**src/rtl/loader_pkg.sv**
```systemverilog
// Shared definitions for the program loader: FSM state encoding and
// word-size helper used by the top level and the byte assembler.
package loader_pkg;

   // Loader FSM states (3-bit encoding)
   typedef enum logic [2:0] {
      ST_LEN_HI  = 3'd0,
      ST_LEN_LO  = 3'd1,
      ST_DATA    = 3'd2,
      ST_CHK     = 3'd3,
      ST_RELEASE = 3'd4,
      ST_RUN     = 3'd5,
      ST_ERROR   = 3'd6
   } loader_state_t;

   // Width of the big-endian frame length field
   localparam int unsigned LEN_W = 16;

   // Number of bytes making up one instruction word
   function automatic int unsigned bytes_per_word(input int unsigned instr_w);
      return instr_w / 8;
   endfunction

endpackage

```
**src/rtl/byte_assembler.sv**
```systemverilog
// Byte-to-word assembler: shifts bytes in MSB-first and flags the byte that
// completes a word. The completed word is presented combinationally in the
// same cycle as the final byte so the caller can register it once.
module byte_assembler
   import loader_pkg::*;
#(
   parameter int unsigned INSTR_W = 16
) (
   input  logic               clk,
   input  logic               reset,
   input  logic               in_valid,
   input  logic [7:0]         in_byte,
   output logic               word_valid,
   output logic [INSTR_W-1:0] word
);

   localparam int unsigned BPW   = bytes_per_word(INSTR_W);
   localparam int unsigned IDX_W = (BPW > 1) ? $clog2(BPW) : 1;

   logic [INSTR_W-1:0] shift_q, shift_d;
   logic [IDX_W-1:0]   idx_q, idx_d;
   logic [INSTR_W-1:0] merged;

   // Merge the incoming byte below the bytes already collected
   always_comb begin
      merged      = shift_q << 8;
      merged[7:0] = in_byte;
      shift_d     = shift_q;
      idx_d       = idx_q;
      word_valid  = 1'b0;
      word        = merged;
      if (in_valid) begin
         shift_d = merged;
         if (idx_q == IDX_W'(BPW - 1)) begin
            word_valid = 1'b1;
            idx_d      = '0;
         end else begin
            idx_d = idx_q + 1'b1;
         end
      end
   end

   // Shift register and byte index, cleared by reset
   always_ff @(posedge clk) begin
      if (reset) begin
         shift_q <= '0;
         idx_q   <= '0;
      end else begin
         shift_q <= shift_d;
         idx_q   <= idx_d;
      end
   end

endmodule

```
**src/rtl/program_loader.sv**
```systemverilog
// Boot-time program loader: receives a length-prefixed byte frame over a
// valid/ready handshake, writes assembled words into instruction memory and
// releases the processor PC reset a programmable number of cycles later.
// Optional trailing XOR checksum byte: define PROGRAM_LOADER_CHECKSUM_EN.
module program_loader
   import loader_pkg::*;
#(
   parameter int unsigned INSTR_W  = 16,
   parameter int unsigned ADDR_W   = 8,
   parameter int unsigned RST_HOLD = 4
) (
   input  logic               clk,
   input  logic               reset,
   input  logic               rx_valid,
   input  logic [7:0]         rx_data,
   output logic               rx_ready,
   output logic               imem_we,
   output logic [ADDR_W-1:0]  imem_addr,
   output logic [INSTR_W-1:0] imem_wdata,
   output logic               pc_reset,
   output logic               load_done,
   output logic               load_error,
   output logic [ADDR_W:0]    words_loaded
);

   localparam int unsigned DEPTH  = 2 ** ADDR_W;
   localparam int unsigned HOLD_W = (RST_HOLD > 1) ? $clog2(RST_HOLD) : 1;

   loader_state_t      state_q, state_d;
   logic [LEN_W-1:0]   len_q, len_d;
   logic [ADDR_W:0]    words_q, words_d;
   logic [ADDR_W-1:0]  addr_q, addr_d;
   logic [INSTR_W-1:0] wdata_q, wdata_d;
   logic               we_q, we_d;
   logic               ready_q, ready_d;
   logic               pcr_q, pcr_d;
   logic               done_q, done_d;
   logic               err_q, err_d;
   logic [HOLD_W-1:0]  hold_q, hold_d;
`ifdef PROGRAM_LOADER_CHECKSUM_EN
   logic [7:0]         chk_q, chk_d;
`endif

   logic               accept;
   logic               asm_valid;
   logic               word_valid;
   logic [INSTR_W-1:0] asm_word;
   logic [LEN_W:0]     len_ext;
   logic [ADDR_W:0]    words_inc;

   assign accept    = rx_valid & ready_q;
   assign asm_valid = accept && (state_q == ST_DATA);
   assign len_ext   = {1'b0, len_q[LEN_W-1:8], rx_data};
   assign words_inc = words_q + 1'b1;

   byte_assembler #(
      .INSTR_W (INSTR_W)
   ) u_asm (
      .clk        (clk),
      .reset      (reset),
      .in_valid   (asm_valid),
      .in_byte    (rx_data),
      .word_valid (word_valid),
      .word       (asm_word)
   );

   // Next-state and next-output logic of the loader FSM
   always_comb begin
      state_d = state_q;
      len_d   = len_q;
      words_d = words_q;
      addr_d  = addr_q;
      wdata_d = wdata_q;
      we_d    = 1'b0;
      pcr_d   = pcr_q;
      done_d  = done_q;
      err_d   = err_q;
      hold_d  = hold_q;
`ifdef PROGRAM_LOADER_CHECKSUM_EN
      chk_d   = chk_q;
`endif
      unique case (state_q)
         ST_LEN_HI: begin
            if (accept) begin
               len_d[LEN_W-1:8] = rx_data;
               state_d          = ST_LEN_LO;
`ifdef PROGRAM_LOADER_CHECKSUM_EN
               chk_d            = chk_q ^ rx_data;
`endif
            end
         end
         ST_LEN_LO: begin
            if (accept) begin
               len_d[7:0] = rx_data;
`ifdef PROGRAM_LOADER_CHECKSUM_EN
               chk_d      = chk_q ^ rx_data;
`endif
               if (32'(len_ext) > DEPTH) begin
                  state_d = ST_ERROR;
                  err_d   = 1'b1;
               end else if (len_ext == '0) begin
                  state_d = ST_RELEASE;
                  hold_d  = '0;
               end else begin
                  state_d = ST_DATA;
               end
            end
         end
         ST_DATA: begin
`ifdef PROGRAM_LOADER_CHECKSUM_EN
            if (accept) chk_d = chk_q ^ rx_data;
`endif
            if (word_valid) begin
               we_d    = 1'b1;
               addr_d  = words_q[ADDR_W-1:0];
               wdata_d = asm_word;
               words_d = words_inc;
               if (32'(words_inc) == 32'(len_q)) begin
`ifdef PROGRAM_LOADER_CHECKSUM_EN
                  state_d = ST_CHK;
`else
                  state_d = ST_RELEASE;
`endif
                  hold_d  = '0;
               end
            end
         end
`ifdef PROGRAM_LOADER_CHECKSUM_EN
         ST_CHK: begin
            if (accept) begin
               if (rx_data == chk_q) begin
                  state_d = ST_RELEASE;
                  hold_d  = '0;
               end else begin
                  state_d = ST_ERROR;
                  err_d   = 1'b1;
               end
            end
         end
`endif
         ST_RELEASE: begin
            if (hold_q == HOLD_W'(RST_HOLD - 1)) begin
               state_d = ST_RUN;
               pcr_d   = 1'b0;
               done_d  = 1'b1;
            end else begin
               hold_d = hold_q + 1'b1;
            end
         end
         ST_RUN: begin
         end
         ST_ERROR: begin
            pcr_d = 1'b1;
            err_d = 1'b1;
         end
         default: begin
            state_d = ST_ERROR;
            err_d   = 1'b1;
         end
      endcase
      ready_d = (state_d == ST_LEN_HI) || (state_d == ST_LEN_LO) ||
                (state_d == ST_DATA)   || (state_d == ST_CHK);
   end

   // State and registered outputs, all cleared by synchronous reset
   always_ff @(posedge clk) begin
      if (reset) begin
         state_q <= ST_LEN_HI;
         len_q   <= '0;
         words_q <= '0;
         addr_q  <= '0;
         wdata_q <= '0;
         we_q    <= 1'b0;
         ready_q <= 1'b0;
         pcr_q   <= 1'b1;
         done_q  <= 1'b0;
         err_q   <= 1'b0;
         hold_q  <= '0;
`ifdef PROGRAM_LOADER_CHECKSUM_EN
         chk_q   <= '0;
`endif
      end else begin
         state_q <= state_d;
         len_q   <= len_d;
         words_q <= words_d;
         addr_q  <= addr_d;
         wdata_q <= wdata_d;
         we_q    <= we_d;
         ready_q <= ready_d;
         pcr_q   <= pcr_d;
         done_q  <= done_d;
         err_q   <= err_d;
         hold_q  <= hold_d;
`ifdef PROGRAM_LOADER_CHECKSUM_EN
         chk_q   <= chk_d;
`endif
      end
   end

   assign rx_ready     = ready_q;
   assign imem_we      = we_q;
   assign imem_addr    = addr_q;
   assign imem_wdata   = wdata_q;
   assign pc_reset     = pcr_q;
   assign load_done    = done_q;
   assign load_error   = err_q;
   assign words_loaded = words_q;

endmodule

```
**config.mk**
```make
export PLATFORM = ihp-sg13g2
export DESIGN_NAME = program_loader
export DESIGN_NICKNAME = d
export VERILOG_FILES = /design/src/rtl/loader_pkg.sv /design/src/rtl/byte_assembler.sv /design/src/rtl/program_loader.sv
export SDC_FILE = /design/constraint.sdc
export NUM_CORES = 1
export LEC_CHECK = 0
export ABC_AREA = 1
export BUFFER_PORTS_ARGS = -buffer_cell sg13g2_buf_2
export CAP_MARGIN = 30
export CORE_ASPECT_RATIO = 1.5
export CORE_MARGIN = 22
export CORE_UTILIZATION = 50
export DETAILED_ROUTE_END_ITERATION = 6
export PLACE_DENSITY = 0.75
export SLEW_MARGIN = 0
export SYNTH_ARGS = -nofsm -noshare
export SYNTH_HDL_FRONTEND = slang
export SYNTH_HIERARCHICAL = 1
export SYNTH_SLANG_ARGS = --single-unit
```
**constraint.sdc**
```tcl
create_clock -name clk -period 1.4 [get_ports clk]
set_input_delay 0.07 -clock clk [delete_from_list [all_inputs] [get_ports clk]]
set_output_delay 0.07 -clock clk [all_outputs]
set_load 0.02 [all_outputs]
```
==> metrics.txt, run 1 <==
hold_ws=0.09613 ns; Starting Density=50.35%; R2R Setup Slk=-0.03 ns; WS Path Type=register to register; hold crit path type=primary input to register; Final Critical Period=1.429 ns; Comb power frac=7.8%; GPL Wtd Cong=0.5150; share of post-route cells with drive strength above 1=between 20 and 25%; count of state elements after synthesis=68; max_cap viols=0; Seq/Total Area, Yosys=53.31%; Top cell by count, worst path=nand2_2; CTS Buffer Depth=2; Required @ worst endpoint=1.61 ns; Vias/cell=5.007; Yosys cell types=25; commonest non-fill, non-tap cell in the layout=inv_1; Hold Violations, Final=0; failing checks=fanout limit, setup timing; # diodes=0; Power Density=between 500 and 600 nW/um^2; R2R depth=11; leakage=0.3125 uW; nets=602; sw power=781.0 uW; I/O Buffers=48; filler cell count=646; internal power=3754 uW; Antenna Nets Post-Route=0; commonest cells after routing, fill and taps aside=inv_1, tiehi, dfrbpq_1; Worst EP arrival=~1.6 ns; Setup WS post-layout=-0.02861 ns; power share of the clock group=between 30% and 40%; Final Skew=~0.0058 ns; reg2reg start=words_loaded[2]; grt ovf=0; CP peak stage delay=roughly 0.2 ns; n_taps=0; Crit. Startpoint=words_loaded[2]; VDD IR-drop max=5.319 mV; row cnt=36; Root Buffer=buf_4; Sw Ratio=~17%; worst path bufs/invs=1; Die Y=180.9 um; Crit-path slowest cell=dfrbpq_2; critical path capture point type=register; first-pass GRT wire length=18.51 mm; RR Endpoint=hold_q[1]; outcome=finished, violations left; Clk pin slew, worst setup/hold paths=around 0.03 ns; sequential fraction of design power=between 60% and 70%; Critical Path Stages=11; die footprint=roughly 24000 um^2; DRC Markers=0; core box area=12410 um^2; die extent in x=135.3 um; fin. max-slew vios=0; max-fanout violation count=1; drt total wl=11.56 mm; Avg Inst Size Synth=14.95 um^2; worst skew pair latency=0.33 ns; TNS Setup=-0.05432 ns; hpwl dp=between 9 and 10 mm; CTS tree=done; unrepaired setup endpoints after global routing=true; placed instance count=554; Finished Core Util=about 65%; pre-CTS WS=-0.08367 ns; largest net degree at the start of global routing=17; fmax=700.0 MHz; final setup violation count=4; Syn Inst Count=~420; total CTS buffers=17; I/O pins=49; period utilization=102.0%; DR iter-0 viols=about 180; CP startpoint kind=register; worst-path maximum fanout=4; fin cells=about 600; crit path to=hold_q[1]; CP top delay family=simple AND/OR/NAND/NOR gates; Warnings, synthesis=4; initial antenna violation count=0; CP cell instances=nand3_1 -> nor3_2 -> nand4_1 -> xnor2_1 -> buf_2 -> xnor2_1 -> nand2_2 -> nand2_2 -> nand2_2 -> nand2_2 -> nor2b_2; post-synthesis cell area=6249 um^2; Total GRT Usage=6.932%; vias in the first global route=3005; Pre-antenna DRT Iters=5; Slew @ Worst Pin=0.2777 ns; Clock Sinks=a little under 70; P&R area growth vs syn=29.44%; H-tree depth=4; wire per inst=~19 um; via count=3009; slew margin rel.=88.93%
-- worst min-delay path by stage --
| stage | startpoint | slack, ns | depth (start not counted) | endpoint |
|---|---|---|---|---|
| after detailed placement | len_q[13] | 0.28 | 2 | len_q[13] |
| final | rx_valid | 0.1 | 4 | state_q[0] |
| after global placement | len_q[14] | 0.28 | 2 | len_q[14] |
| after floorplan | rx_data[0] | 0.17 | 2 | len_q[0] |
| after CTS | rx_valid | 0.09 | 6 | u_asm/idx_q |
| after global routing | rx_valid | 0.10 | 6 | u_asm/idx_q |
-- synth_stat cells (all sizes together) --
cell type	instances	area, um^2
a21oi	55	499.0
a22oi	4	43.39
and3	1	12.70
nor2	22	163.3
tiehi	2	14.52
xnor2	7	101.6
xor2	1	14.52
a221oi	1	14.52
nor4	2	21.77
inv	78	439.1
nand4	2	21.77
o21ai	49	444.5
nand3	14	127.0
nor2b	11	132.5
dfrbpq	68	3331
nor3	5	59.88
nand2	72	595.1
buf	24	212.3
-- through the flow --
stage / cell area (um^2) / power (uW)
after floorplan: 6739 / 3009
after global placement: 7352 / 3084
after detailed placement: 7352 / 3096
after CTS: 8011 / 4555
after global routing: 8089 / 4698
final: 8089 / 4536
-- area by class of cell --
cell class	count	area [um^2]	area share, %
timing repair buffer	112	1058	13.08
multi-input combinational	246	2302	28.47
inverter	78	440.9	5.451
sequential	68	3337	41.25
clock buffer	17	391.9	4.845
tie	68	493.5	6.101
clock inverter	12	65.32	0.8075
-- kinds of logic after synthesis --
group / count (synthesis) / share of synthesized area, %
simple gates: 129 / 18.15
xor+xnor: 8 / 1.858
compound gates: 109 / 16.03
other cells: 2 / 0.2323
buf+inv: 102 / 10.42
flops: 68 / 53.31
-- worst min-delay path: stages --
cell and delay (ns):
buf_2 0.06, nand2_1 0.07, a21oi_1 0.10, a21oi_1 0.07
-- power by group through the flow --
stage                     logic [uW]  clock network [uW]  registers [uW]
after global routing             401                1540            2750
final                            355                1430            2750
after CTS                        342                1460            2750
after detailed placement         317                   0            2780
after global placement           307                   0            2780
after floorplan                  232                   0            2780
-- sequential cells by signal, indices dropped and copies added, names as in the netlist --
name           flops
load_error         1
pc_reset           1
load_done          1
imem_we            1
len_q             16
u_asm/shift_q      8
words_loaded       9
imem_addr          8
rx_ready           1
u_asm/idx_q        1
imem_wdata        16
hold_q             2
state_q            3
-- metal layers --
metal	share of wire [%]	wire (um)	global-route usage, %
Metal2	59	6859	19.23
Metal5	0	0	0
Metal3	38	4425	9.573
Metal4	2.3	271	0
-- repair_timing --
item                                    4_1_cts  5_1_grt
hold buffers                                  9        0
resized for setup                             7       15
endpoints found under the setup margin        7       24
setup buffers                                 5        6
hold endpoints to repair                     26        0
pin swaps                                     6       11
Note: power is estimated with default switching activity, not from simulation.
==> run 2, diff against run 1 <==
--- a/config.mk
+++ b/config.mk
@@ -13,6 +13,7 @@
 export CORE_UTILIZATION = 50
 export DETAILED_ROUTE_END_ITERATION = 6
 export PLACE_DENSITY = 0.75
+export SETUP_SLACK_MARGIN = 0.2
 export SLEW_MARGIN = 0
 export SYNTH_ARGS = -nofsm -noshare
 export SYNTH_HDL_FRONTEND = slang
==> metrics.txt, run 2 (synthesis gave the netlist of run 1 again) <==
Clk pin slew, worst setup/hold paths=0.04 ns; CTS Buffer Depth=2; P&R area growth vs syn=40.04%; Comb power frac=8.5%; filler cell count=586; total CTS buffers=17; post-route cell area=8751 um^2; outcome=finished, violations left; Required @ worst endpoint=approximately 1.6 ns; GR Util Metal2=20.28%; Worst EP arrival=1.71 ns; Hold Startpoint=rx_valid; R2R depth=13; Sw Ratio=around 18%; sw power=825.4 uW; R2R Setup Slk=-0.1 ns; Final Skew=0.008964 ns; hpwl dp=9.115 mm; Crit-path slowest cell=dfrbpq_2; Placed Area=around 7300 um^2; die footprint=24470 um^2; Power Density=528.9 nW/um^2; sequential fraction of design power=~60%; power share of the clock group=a little under a third; initial antenna violation count=0; drt total wl=approximately 13 mm; H-tree depth=4; slew margin rel.=about nine tenths; die extent in x=~140 um; DRC Markers=0; VDD IR-drop max=7.774 mV; grt ovf=0; worst skew pair latency=0.34 ns; Metal3 wire length=4.526 mm; Metal3 Use GR=9.396%; Pwr Total=4629 uW; max_cap viols=0; wire per inst=20.23 um; Hold Violations, Final=0; GPL Wtd Cong=about 0.5; CP startpoint kind=register; most used routing layer in global routing=Metal2; worst-path maximum fanout=4; max-fanout violation count=1; critical path capture point type=register; Hold Crit Endpoint=len_q[8]; n_taps=0; internal power=3803 uW; Hold Path Stages=5; Total GRT Usage=7.166%; Vias/cell=5.203; unrepaired setup endpoints after global routing=true; share of post-route cells with drive strength above 1=about a quarter; final setup violation count=5; TNS Setup=-0.3377 ns; hold crit path type=primary input to register; WS Path Type=register to register; period utilization=106.9%; CP peak stage delay=0.21 ns; commonest cells after routing, fill and taps aside=inv_1, tiehi, dfrbpq_1; # diodes=0; CP cell instances=nand2_2 -> nor3_2 -> nand3_1 -> nand2_1 -> nand3_1 -> nand2_1 -> nand3_1 -> nor2b_2 -> nand2_2 -> nand2_2 -> nand2_2 -> nand2_1 -> nor2b_1; first-pass GRT wire length=19.24 mm; via count=3257; Starting Density=about half; nets=624; reg2reg start=words_loaded[0]; DR iter-0 viols=245; leakage=0.2942 uW; vias in the first global route=~3000; Slew @ Worst Pin=0.2394 ns; Top cell by count, worst path=nand2_2; commonest non-fill, non-tap cell in the layout=inv_1; I/O pins=49; failing checks=fanout limit, setup timing; core box area=approximately 12000 um^2; Pre-antenna DRT Iters=4; row cnt=36; Root Buffer=buf_4; Final Critical Period=1.496 ns; Setup WS post-layout=-0.09620 ns; Metal2 wire length=roughly 7.2 mm; fmax=668.4 MHz; Clock Sinks=68; Antenna Nets Post-Route=0; RR Endpoint=hold_q[0]; Finished Core Util=a little over two thirds; largest net degree at the start of global routing=17; Metal4 GRT Util=0.2468%; CTS tree=done; I/O Buffers=48; Die Y=approximately 180 um; Metal4 wire len=849 um; fin. max-slew vios=0
[run 2: cell count changes in the layout (fill, tap and decap cells not counted), moves of 4 or more]
| cell | previous run | this run |
|---|---|---|
| buf_1 | 40 | 55 |
| nor2_2 | 3 | 7 |
| inv_1 | 87 | 83 |
| nor2_1 | 19 | 15 |
| buf_16 | 0 | 12 |
| inv_2 | 2 | 6 |
[run 2: cell type report]
cell class	count	area, um^2	area share (%)
inverter	78	448.2	5.121
multi-input combinational	246	2319	26.50
clock buffer	20	413.7	4.727
tie	68	493.5	5.640
sequential	68	3340	38.17
clock inverter	12	65.32	0.7464
timing repair buffer	134	1671	19.10
[run 2: worst max-delay path: cells and delay by family (launching register included)]
kind,cells,cell delay (ns)
simple gates,13,1.15
flops,1,0.21
[run 2: how the worst max path moves through the flow]
stage / start / endpoint / slack [ns]
2_1_floorplan: words_loaded[0] / hold_q[0] / 0.08
3_3_place_gp: len_q[12] / hold_q[0] / 0.007
3_5_place_dp: words_loaded[0] / hold_q[1] / -0.07
4_1_cts: words_loaded[0] / hold_q[1] / -0.02
5_1_grt: words_loaded[0] / hold_q[1] / -0.19
6_report: words_loaded[0] / hold_q[0] / -0.1
[run 2: power groups by stage]
stage	Combinational, uW	Clock (uW)	Sequential [uW]
5_1_grt	439	1590	2760
3_5_place_dp	307	0	2780
2_1_floorplan	234	0	2780
3_3_place_gp	299	0	2780
4_1_cts	358	1500	2750
6_report	395	1480	2760
[run 2: per-layer routing]
metal / share of wire (%) / vias up
Metal1: - / 1717
Metal2: 57 / 1414
Metal3: 36 / 121
Metal4: 6.7 / 5
Metal5: 0.36 / -
[run 2: through the flow]
| step | hold WS, ns | setup WS, ns | std cells |
|---|---|---|---|
| 2_1_floorplan | 0.1695 | 0.07549 | 484 |
| 3_3_place_gp | 0.2757 | 0.007178 | 545 |
| 3_5_place_dp | 0.2803 | -0.06936 | 545 |
| 4_1_cts | 0.09871 | -0.02045 | 617 |
| 5_1_grt | 0.1266 | -0.1920 | 626 |
| 6_report | 0.1044 | -0.09620 | 626 |
[run 2: repair_timing]
action,in CTS,in global routing
hold buffers,9,0
gates resized for setup,18,43
setup buffers,31,9
hold endpoints to repair,26,0
cloned,0,0
endpoints found under the setup margin,37,56
pin swaps,3,6
==> run 3, diff against run 2 <==
--- a/config.mk
+++ b/config.mk
@@ -11,6 +11,7 @@
 export CORE_ASPECT_RATIO = 1.5
 export CORE_MARGIN = 22
 export CORE_UTILIZATION = 50
+export CTS_CLUSTER_DIAMETER = 120
 export DETAILED_ROUTE_END_ITERATION = 6
 export PLACE_DENSITY = 0.75
 export SETUP_SLACK_MARGIN = 0.2
==> constraint.sdc (replaced) <==
create_clock -name clk -period 1.3 [get_ports clk]
set_input_delay 0.065 -clock clk [delete_from_list [all_inputs] [get_ports clk]]
set_output_delay 0.065 -clock clk [all_outputs]
set_load 0.02 [all_outputs]
==> metrics.txt, run 3 (synthesis gave the netlist of run 1 again) <==
max layer used=Metal4; Metal2 wire length=7.184 mm; Comb power frac=under 10%; Metal3 wire length=4.720 mm; # diodes=0; H-tree depth=4; Final Critical Period=approximately 1.4 ns; first-pass GRT wire length=19.86 mm; Hold Violations, Final=0; DRC Markers=0; hold crit path type=primary input to register; Crit. Startpoint=words_loaded[0]; I/O Buffers=48; Metal4 wire len=roughly 800 um; commonest non-fill, non-tap cell in the layout=inv_1; share of post-route cells with drive strength above 1=25.35%; vias in the first global route=about 3300; row cnt=36; unrepaired setup endpoints after global routing=true; leakage=around 0.28 uW; Starting Density=50.35%; reg2reg start=words_loaded[0]; outcome=finished, violations left; Final Skew=0.004676 ns; VDD IR-drop max=7.103 mV; Pre-antenna DRT Iters=4; fin. max-slew vios=0; sequential fraction of design power=59.8%; max-fanout violation count=1; Vias/cell=5.009; critical path capture point type=register; P&R area growth vs syn=41.96%; CTS tree=done; Slew @ Worst Pin=approximately 0.28 ns; WS Path Type=register to register; total CTS buffers=17; Setup WS post-layout=-0.1165 ns; drt total wl=12.71 mm; I/O pins=49; placed instance count=567; final setup violation count=6; Pwr Total=4961 uW; CP startpoint kind=register; failing checks=fanout limit, setup timing; DR iter-0 viols=about 170; Sw Ratio=17.63%; hpwl dp=9.272 mm; die footprint=24470 um^2; die extent in x=roughly 140 um; power share of the clock group=31.9%; TNS Setup=-0.5162 ns; internal power=about 4100 uW; core box area=12410 um^2; largest net degree at the start of global routing=17; commonest cells after routing, fill and taps aside=inv_1, buf_1, tiehi; Required @ worst endpoint=1.50 ns; Total GRT Usage=under 10%; period utilization=109.0%; initial antenna violation count=0; sw power=between 800 and 900 uW; worst skew pair latency=0.33 ns; worst-path maximum fanout=6; Power Density=559.2 nW/um^2; Worst EP arrival=1.62 ns; Clock Sinks=~70; wire per inst=19.64 um; GPL Wtd Cong=0.5226; max_cap viols=0; Root Buffer=buf_4; nets=between 600 and 700; Hold Startpoint=rx_valid; Antenna Nets Post-Route=0; Clk pin slew, worst setup/hold paths=0.03 ns; fin cells=around 650; Die Y=about 180 um; n_taps=0; via count=3241; grt ovf=0; slew margin rel.=88.78%; fmax=706.0 MHz; CTS Buffer Depth=2
[run 3: changes by cell type in the layout (fill, tap and decap cells not counted), moves of 2 or more]
cell     before  now
buf_1        55   71
buf_8        19   26
buf_2        57   61
a21oi_2       3    6
nor2_1       15   12
nand2_2      25   27
nor2_2        7   10
nand2_1      47   45
a21oi_1      52   49
buf_16       12    7
[run 3: cell type report]
| cell class | instances | area, um^2 |
|---|---|---|
| tie cells | 68 | 493.5 |
| flip-flops and latches | 68 | 3340 |
| clock inverters | 12 | 65.32 |
| repair buffers | 155 | 1747 |
| fillers | 598 | 3540 |
| multi-input cells | 246 | 2357 |
| inverters | 78 | 453.6 |
| clock buffers | 20 | 413.7 |
[run 3: final timing paths]
| kind | to | slack [ns] | cells past startpoint |
|---|---|---|---|
| worst max-delay path | state_q[2] | -0.12 | 11 |
| worst min-delay path | state_q[0] | 0.09 | 5 |
| worst max register to register | state_q[2] | -0.12 | 11 |
| worst min register to register | imem_wdata[12] | 0.29 | 2 |
[run 3: metrics by stage]
stage               hold WS, ns  worst slack [ns]  instance area, um^2  utilization [%]
global placement         0.2758          -0.04387                 7468            60.18
detailed placement       0.2826           -0.1115                 7468            60.18
CTS                      0.1252          -0.08373                 8667            69.84
finish                  0.09059           -0.1165                 8871            71.48
global route            0.08332           -0.2372                 8871            71.48
floorplan                0.1645          -0.02451                 6938                -
[run 3: what timing repair did]
action / 4_1_cts / 5_1_grt
setup buffers: 30 / 9
hold endpoints to repair: 26 / 0
setup endpoints to repair: 54 / 66
gates resized for setup: 39 / 29
pin swaps: 12 / 10
hold buffers: 9 / 0
[run 3: layer usage]
layer	GRT usage (%)	vias up
Metal5	0	-
Metal2	20.30	1367
Metal3	9.795	117
Metal1	-	1757
Metal4	0.5316	0
[run 3: worst max-delay path: stages, from the launching register on]
cell and delay, ns:
dfrbpq_2 0.22, nand3_1 0.13, nor3_2 0.11, nand4_1 0.13, buf_2 0.13, nand2_2 0.05, nand2_1 0.05, nand2_1 0.05
nor2b_2 0.13, buf_1 0.09, nand3_1 0.12, a21oi_1 0.09
[run 3: power groups by stage]
| stage | Clock, uW | Combinational (uW) | Sequential [uW] |
|---|---|---|---|
| 6_report | 1580 | 411 | 2970 |
| 5_1_grt | 1700 | 458 | 2970 |
| 4_1_cts | 1610 | 376 | 2970 |
| 3_5_place_dp | 0 | 345 | 3000 |
| 3_3_place_gp | 0 | 336 | 3000 |
| 2_1_floorplan | 0 | 253 | 2990 |
